### src/rtl/gcm_decrypt_ctrl.sv
// gcm_decrypt_ctrl: AES-GCM decrypt-and-verify sequencer driving external AES and GHASH cores
module gcm_decrypt_ctrl #(
   parameter int CNT_W = 16
) (
   input  logic             clk,
   input  logic             reset_n,
   input  logic             start,
   input  logic [95:0]      iv,
   input  logic [CNT_W-1:0] ad_nblk,
   input  logic [CNT_W-1:0] ct_nblk,
   input  logic [127:0]     tag_in,
   input  logic             in_valid,
   output logic             in_ready,
   input  logic [127:0]     in_data,
   output logic             out_valid,
   input  logic             out_ready,
   output logic [127:0]     out_data,
   output logic             aes_req,
   output logic [127:0]     aes_block,
   input  logic             aes_ack,
   input  logic [127:0]     aes_result,
   output logic             gh_req,
   output logic [127:0]     gh_x,
   input  logic             gh_ack,
   input  logic [127:0]     gh_y,
   output logic             busy,
   output logic             done,
   output logic             auth_ok
);
   typedef enum logic [3:0] {IDLE, J0, AD_WAIT, AD_MUL, CT_WAIT, CT_PROC, CT_OUT, LEN, TAG} state_t;
   state_t           state;
   logic [95:0]      iv_r;
   logic [CNT_W-1:0] ad_n, ct_n, ad_cnt, ct_cnt;
   logic [127:0]     tag_r, y, ek_j0, ct_reg, ks;
   logic [31:0]      ctr32;
   logic             aes_got, gh_got;
   logic             aes_hit, gh_hit, aes_fin, gh_fin;
   logic [127:0]     len_blk, ks_now;

   // Acks only count while the matching request is outstanding; a block finishes once both cores answered
   assign aes_hit = aes_req & aes_ack;
   assign gh_hit  = gh_req & gh_ack;
   assign aes_fin = aes_got | aes_hit;
   assign gh_fin  = gh_got | gh_hit;
   assign ks_now  = aes_hit ? aes_result : ks;
   assign len_blk = {64'(ad_n) << 7, 64'(ct_n) << 7};

   // Sequencer: J0 encryption, GHASH over AD, CTR decrypt with parallel GHASH over CT, length block, tag check
   always_ff @(posedge clk or negedge reset_n) begin
      if (!reset_n) begin
         state     <= IDLE;
         iv_r      <= '0;
         ad_n      <= '0;
         ct_n      <= '0;
         ad_cnt    <= '0;
         ct_cnt    <= '0;
         tag_r     <= '0;
         y         <= '0;
         ek_j0     <= '0;
         ct_reg    <= '0;
         ks        <= '0;
         ctr32     <= '0;
         aes_got   <= 1'b0;
         gh_got    <= 1'b0;
         in_ready  <= 1'b0;
         out_valid <= 1'b0;
         out_data  <= '0;
         aes_req   <= 1'b0;
         aes_block <= '0;
         gh_req    <= 1'b0;
         gh_x      <= '0;
         busy      <= 1'b0;
         done      <= 1'b0;
         auth_ok   <= 1'b0;
      end else begin
         done <= 1'b0;
         case (state)
            IDLE: if (start) begin
               iv_r      <= iv;
               ad_n      <= ad_nblk;
               ct_n      <= ct_nblk;
               ad_cnt    <= ad_nblk;
               ct_cnt    <= ct_nblk;
               tag_r     <= tag_in;
               y         <= '0;
               ek_j0     <= '0;
               ctr32     <= 32'd2;
               auth_ok   <= 1'b0;
               busy      <= 1'b1;
               aes_req   <= 1'b1;
               aes_block <= {iv, 32'h00000001};
               state     <= J0;
            end
            J0: if (aes_hit) begin
               ek_j0   <= aes_result;
               aes_req <= 1'b0;
               if (ad_n != '0) begin
                  in_ready <= 1'b1;
                  state    <= AD_WAIT;
               end else if (ct_n != '0) begin
                  in_ready <= 1'b1;
                  state    <= CT_WAIT;
               end else
                  state <= LEN;
            end
            AD_WAIT: if (in_valid) begin
               in_ready <= 1'b0;
               gh_req   <= 1'b1;
               gh_x     <= y ^ in_data;
               state    <= AD_MUL;
            end
            AD_MUL: if (gh_hit) begin
               gh_req <= 1'b0;
               y      <= gh_y;
               ad_cnt <= ad_cnt - CNT_W'(1);
               if (ad_cnt != CNT_W'(1)) begin
                  in_ready <= 1'b1;
                  state    <= AD_WAIT;
               end else if (ct_n != '0) begin
                  in_ready <= 1'b1;
                  state    <= CT_WAIT;
               end else
                  state <= LEN;
            end
            CT_WAIT: if (in_valid) begin
               in_ready  <= 1'b0;
               ct_reg    <= in_data;
               aes_req   <= 1'b1;
               aes_block <= {iv_r, ctr32};
               gh_req    <= 1'b1;
               gh_x      <= y ^ in_data;
               aes_got   <= 1'b0;
               gh_got    <= 1'b0;
               state     <= CT_PROC;
            end
            CT_PROC: begin
               if (aes_hit) begin
                  aes_req <= 1'b0;
                  aes_got <= 1'b1;
                  ks      <= aes_result;
               end
               if (gh_hit) begin
                  gh_req <= 1'b0;
                  gh_got <= 1'b1;
                  y      <= gh_y;
               end
               if (aes_fin && gh_fin) begin
                  out_data  <= ct_reg ^ ks_now;
                  out_valid <= 1'b1;
                  ctr32     <= ctr32 + 32'd1;
                  state     <= CT_OUT;
               end
            end
            CT_OUT: if (out_ready) begin
               out_valid <= 1'b0;
               ct_cnt    <= ct_cnt - CNT_W'(1);
               if (ct_cnt == CNT_W'(1))
                  state <= LEN;
               else begin
                  in_ready <= 1'b1;
                  state    <= CT_WAIT;
               end
            end
            LEN: if (!gh_req) begin
               gh_req <= 1'b1;
               gh_x   <= y ^ len_blk;
            end else if (gh_ack) begin
               gh_req <= 1'b0;
               y      <= gh_y;
               state  <= TAG;
            end
            TAG: begin
               auth_ok <= ~|(y ^ ek_j0 ^ tag_r);
               done    <= 1'b1;
               busy    <= 1'b0;
               state   <= IDLE;
            end
            default: state <= IDLE;
         endcase
      end
   end
endmodule
### config.mk
export PLATFORM = ihp-sg13g2
export DESIGN_NAME = gcm_decrypt_ctrl
export DESIGN_NICKNAME = d
export VERILOG_FILES = /design/src/rtl/gcm_decrypt_ctrl.sv
export SDC_FILE = /design/constraint.sdc
export NUM_CORES = 2
export LEC_CHECK = 0
export ABC_AREA = 1
export BUFFER_PORTS_ARGS = -buffer_cell sg13g2_buf_1
export CAP_MARGIN = 20
export CORE_MARGIN = 25
export CORE_UTILIZATION = 50
export CTS_CLUSTER_SIZE = 6
export DETAILED_ROUTE_END_ITERATION = 6
export MAX_ROUTING_LAYER = Metal4
export PLACE_DENSITY = 0.73
export SYNTH_ARGS = -nofsm -noshare
export SYNTH_HDL_FRONTEND = slang
export SYNTH_SLANG_ARGS = --single-unit
### constraint.sdc
create_clock -name clk -period 4.1 [get_ports clk]
set_clock_uncertainty 0.1 [all_clocks]
set_input_delay 0.82 -clock clk [delete_from_list [all_inputs] [get_ports clk]]
set_output_delay 0.82 -clock clk [all_outputs]
set_load 0.05 [all_outputs]
======== Word-level counts from Yosys, hierarchy flattened ========
Cells that the tools add are included.
word-level totals
  register bits after elaboration ......... 1229
  input bits .............................. 647
  word-level logic and storage cells ...... 167
operators by class
  add/subtract/negate cells ............... 3
  equal/unequal tests ..................... 26
  multiplexer cells ....................... 65
  bitwise gates (word level) .............. 9
  reduce and logical (&&, ||, !) cells .... 40
operator list
  operator                                                 number
  2-to-1 mux 128 bit                                       10
  one-hot mux 128 bit (2 select lines)                     3
  bitwise XOR 128 bit                                      4
  one-hot mux 128 bit (3 select lines)                     1
  OR reduction 128 bit                                     1
  bitwise XOR 128 x 87 -> 128 bit                          1
  2-to-1 mux 16 bit                                        4
  2-to-1 mux 32 bit                                        2
  one-hot mux 16 bit (2 select lines)                      2
  one-hot mux 32 bit (2 select lines)                      1
  2-to-1 mux 4 bit                                         10
  adder 32 x 1 -> 32 bit (second input constant)           1
  one-hot mux 4 bit (8 select lines)                       1
  nonzero test 16 bit                                      2
  subtractor 16 x 1 -> 16 bit (second input constant)      2
  AND reduction 3 bit                                      10
  inequality test 2 bit (second input constant)            13
  2-to-1 mux 1 bit                                         20
  nonzero test 2 bit                                       9
  == test 16 x 1 -> 1 bit (second input constant)          1
  == test 4 x 3 -> 1 bit (second input constant)           4
  inequality test 16 x 1 -> 1 bit (second input constant)  1
  one-hot mux 1 bit (2 select lines)                       5
  AND reduction 9 bit                                      1
  20 further kinds                                         34

======== Longest topological paths before layout ========
  depth in word-level cells ............... 5
  mapped depth ............................ 19
  depth with buffers taken out ............ 19

======== Worst setup path after synthesis ========
OpenSTA, ideal clock, no wires.
  kind .................................... in2reg
  from .................................... in gh_ack
  to ...................................... reg ctr32[13]
  setup time .............................. 122 ps
  arrival ................................. 1796 ps
  required time ........................... 3878 ps
  slack ................................... 2082 ps
  stages .................................. 12
  cell sequence ........................... nand2_1 > inv_1 > nor2_1 > a21oi_1 > nand2_1 > buf_1 > nand2_1 > buf_4 > nand3_1 > nand3b_1 > o21ai_1 > o21ai_1
between the ends
  word-level cells in the longest chain between the ends .. 5
ends and longest elaborated chain
  element                          line  source
  from (decl)                      24    input logic gh_ack,
  bitwise AND 1 bit                42    assign gh_hit = gh_req & gh_ack;
  bitwise OR 1 bit                 44    assign gh_fin = gh_got | gh_hit;
  logical AND 1 bit                147   if (aes_fin && gh_fin) begin
  inequality test 2 bit (no line)  n/a
  AND reduction 3 bit (no line)    n/a
  to (signal assigned)             150   ctr32 <= ctr32 + 32'd1;
  to (decl)                        35    logic [31:0] ctr32;
No other way between the ends.
A chain may end at the register's enable or synchronous reset.

======== Final worst setup path ========
  from .................................... reg state[1]
  to ...................................... reg gh_x[87]
between the ends
  word-level cells in the longest chain between the ends .. 4
  elaborated cells on any way between the ends .. 9
  those cells by class .................... 5 x eq/ne; 1 x mux; 3 x reduce/logical
ends and longest elaborated chain
  element                                                                                line  source
  from (decl)                                                                            31    state_t state;
  from (signal assigned)                                                                 51    state <= IDLE;
  from (signal assigned)                                                                 92    state <= J0;
  from (signal assigned)                                                                 99    state <= AD_WAIT;
  == test 4 x 3 -> 1 bit / == test 4 x 2 -> 1 bit (equally long branches)                77    case (state)
  OR reduction 2 bit (no line)                                                           n/a
  inequality test 2 x 1 -> 1 bit (no line) / nonzero test 2 bit (equally long branches)  n/a
  AND reduction 3 bit (no line)                                                          n/a
  to (signal assigned)                                                                   109   gh_x <= y ^ in_data;
  to (signal assigned)                                                                   131   gh_x <= y ^ in_data;
  to (signal assigned)                                                                   166   gh_x <= y ^ len_blk;
  to (decl)                                                                              23    output logic [127:0] gh_x,
Several ways; a longest one is shown, not always the timed one.

==> key figures <==
Global route
  • Largest net degree at the start of global routing: 17
  • Global Route Usage Sum: around 20%
  • First-pass GRT wire length: 412000 um
  • Initial antenna violation count: 11
  • Grt total ovfl: 0
  • Vias in the first global route: roughly 50000

Clocking
  • Total CTS buffers: 254
  • Clock Tree Root: buf_16
  • Clk sinks: between 1000 and 1500
  • Max H-tree Level: 5
  • Clk slew on worst S/H paths: 0.02 ns
  • Clk Latency, worst-skew pair: about 0.43 ns
  • CTS tree: built
  • Setup Fix Bufs, Post-CTS: 0
  • CTS Hold Buffers Added: 0
  • Post_cts resized: 0
  • Clock Tree Buf Depth: 4

Pwr
  • Worst vdd ir: 0.0111 V
  • Pwr Density: between 300 and 400 nW/um^2
  • Leakage Power: 5920 nW

Drt
  • Antenna Nets Post-Route: 0
  • Top layer used by detailed routing: Metal4
  • Routed via count: 50100
  • Detailed Route Iter0 Violations: 3968
  • Post-route DRC: 0
  • Metal4 wire len: 16100 um
  • Pre-antenna DRT Iters: 5
  • WL per Instance: 37.4 um
  • WL Metal3: 135000 um
  • Vias per cell: 6.38
  • Wl on Metal2: 143000 um
  • Post-Route WL: 293000 um

Worst setup path
  • CP arrival: 3.16 ns
  • Crit-path max FO: 8
  • Worst flop-to-flop path endpoint: gh_x[87]
  • R2R depth: 14
  • CP bufs+invs: 7
  • RR Startpoint: state[1]
  • Cell mode on critical path: buf_1
  • CP peak stage delay: 0.32 ns
  • Critical path data required time: 4.29 ns
  • Crit start category: flip-flop
  • Worst path cell trace: nor2_1 > inv_1 > nor2_1 > inv_1 > nand2_1 > inv_1 > a21o_1 > a21oi_1 > buf_1 > buf_1 > buf_1 > buf_1 > nor2_1 > a21oi_1
  • Crit path max-delay family: buffers and inverters
  • Crit end category: flip-flop
  • Slowest cell on the critical path: a21oi_1
  • R2r setup slk: 1.13 ns
  • Crit Path Category: reg2reg

Min path
  • Min-delay worst type: reg2reg
  • Hold path endpoint: aes_block[3]
  • Hold Path Stages: 2
  • Hold_sp: aes_block[3]

Place
  • Dpl cell area: 114000 um^2
  • PortBufs: ~1000
  • GP Congestion: 0.767
  • Detailed placer's ending HPWL: ~240000 um

Synth
  • Top FF cell, synth: dfrbpq_1
  • Syn_nets: 6817
  • Yosys warns: 1
  • #FFs+latches synth: 1229
  • Synthesized instance count: 6170
  • Avg Cell Area, Syn: 16.8 um^2
  • Synth unique cells: 34
  • Synth Cell Area: 104000 um^2
  • Sequential area share after synthesis: between 50% and 60%

Layout
  • Most frequent cells in the layout: buf_1 (1749), dfrbpq_1 (1229), o21ai_1 (801), inv_1 (706), nand2_1 (589)
  • # fillers: 10200
  • Final layout net count: 8469
  • Commonest non-fill, non-tap cell in the layout: buf_1
  • Share of cells above drive strength 1: 4.08%
  • Finished Cell Area: 126000 um^2
  • Syn-to-layout area delta: 21.5%

Timing
  • Finish-stage setup viols: 0
  • FMAX: 337 MHz
  • Final Cycle Share: 72.5%
  • Relative slew slack: about 78%
  • Slew @ Worst Pin: 0.564 ns
  • Tmin final: 2.97 ns
  • TNS Setup: 0 ns
  • RSZ-0062 raised after global routing: false
  • Final max-slew violation count: 0
  • Max-fanout violation count: 1
  • Final Hold Vio Count: 0

Run status
  • Failing checks: max-fanout violations
  • Outcome: finished, violations left

Floorplanning
  • Die ar.: ~260000 um^2
  • Die height: 505 um
  • Rows: 120
  • Tap Cells: 0
  • Core ar.: 206000 um^2
  • I/O Pins: 1038
  • Initial Util: 50.2%
  • Die width: between 500 and 600 um

Flow run
  • Maximum capacitance violations: 0
-- cell usage after synthesis, drive strengths merged (2+ instances only) --
cell type / number / share of area, %
nor2b: 116 / 1.0
nand4: 22 / 0.23
o21ai: 801 / 7.0
and2: 28 / 0.25
xor2: 11 / 0.15
a21oi: 587 / 5.1
a22oi: 70 / 0.73
nor2: 582 / 4.1
mux2: 153 / 2.7
xnor2: 335 / 4.7
and4: 2 / 0.028
dfrbpq: 1229 / 58
nand2: 591 / 4.1
nand2b: 102 / 0.90
a21o: 54 / 0.66
nor3: 23 / 0.24
or2: 2 / 0.018
nand3: 311 / 2.7
inv: 714 / 3.8
a221oi: 4 / 0.056
nand3b: 3 / 0.037
buf: 382 / 2.8
nor4: 46 / 0.48
-- report_power, final --
part           switching (mW)  total (mW)  internal, mW
Clock                    4.19        13.6          9.44
Sequential               1.55        22.8          21.2
Combinational            9.05        13.2          4.20
Total                    14.8        49.7          34.9
-- metrics by stage --
stage               hold WS (ns)  util, %  worst slack (ns)  instances  total power, mW
finish                     0.183     61.1              1.13       7843             49.7
global route               0.197     61.0             0.914       7842             51.6
CTS                        0.186     61.0              1.17       7834             49.6
detailed placement         0.179     55.2             0.881       7566             36.0
global placement           0.177     55.2             0.892       7566             35.7
floorplan                  0.168        -              2.08       6170             30.9
-- cell type report --
| class | count | area [um^2] | area share [%] |
|---|---|---|---|
| multi-input cells | 3845 | 36600 | 29.1 |
| diodes | 9 | 49.0 | 0.0389 |
| repair buffers | 1778 | 13000 | 10.3 |
| clock buffers | 267 | 12100 | 9.62 |
| flip-flops and latches | 1229 | 60200 | 47.8 |
| clock inverters | 1 | 5.44 | 0.00432 |
| inverters | 714 | 3900 | 3.10 |
-- worst reg2reg max path: cells and delay by family, from the launching register on --
family          cells  stage delay (ns)
flops               1             0.23
compound gates      3             0.56
buf+inv             7             1.30
simple gates        4             0.65
-- cell families (layout without fill, tap and decap cells) --
family,count (synthesis),after routing,synth area share (%)
compound gates,1516,1516,13.6
xor+xnor,346,346,4.85
buf+inv,1096,2760,6.56
flops,1229,1229,58.1
mux,153,153,2.68
other cells,0,9,0
simple gates,1830,1830,14.2
-- how the worst max path moves through the flow --
stage	from	to	slack, ns	depth (start not counted)
3_5_place_dp	aes_ack	out_data[57]	0.88	11
6_report	state[1]	gh_x[87]	1.13	14
3_3_place_gp	aes_ack	out_data[57]	0.89	11
2_1_floorplan	gh_ack	ctr32[13]	2.08	12
5_1_grt	state[1]	gh_x[87]	0.91	15
4_1_cts	state[1]	gh_x[87]	1.17	14
-- routing by layer --
layer,vias to the layer above,GRT usage (%)
Metal1,24500,-
Metal2,23900,33.8
Metal3,1703,23.6
Metal4,0,0.678
Metal5,-,-
Power figures use the tool's default switching activity.
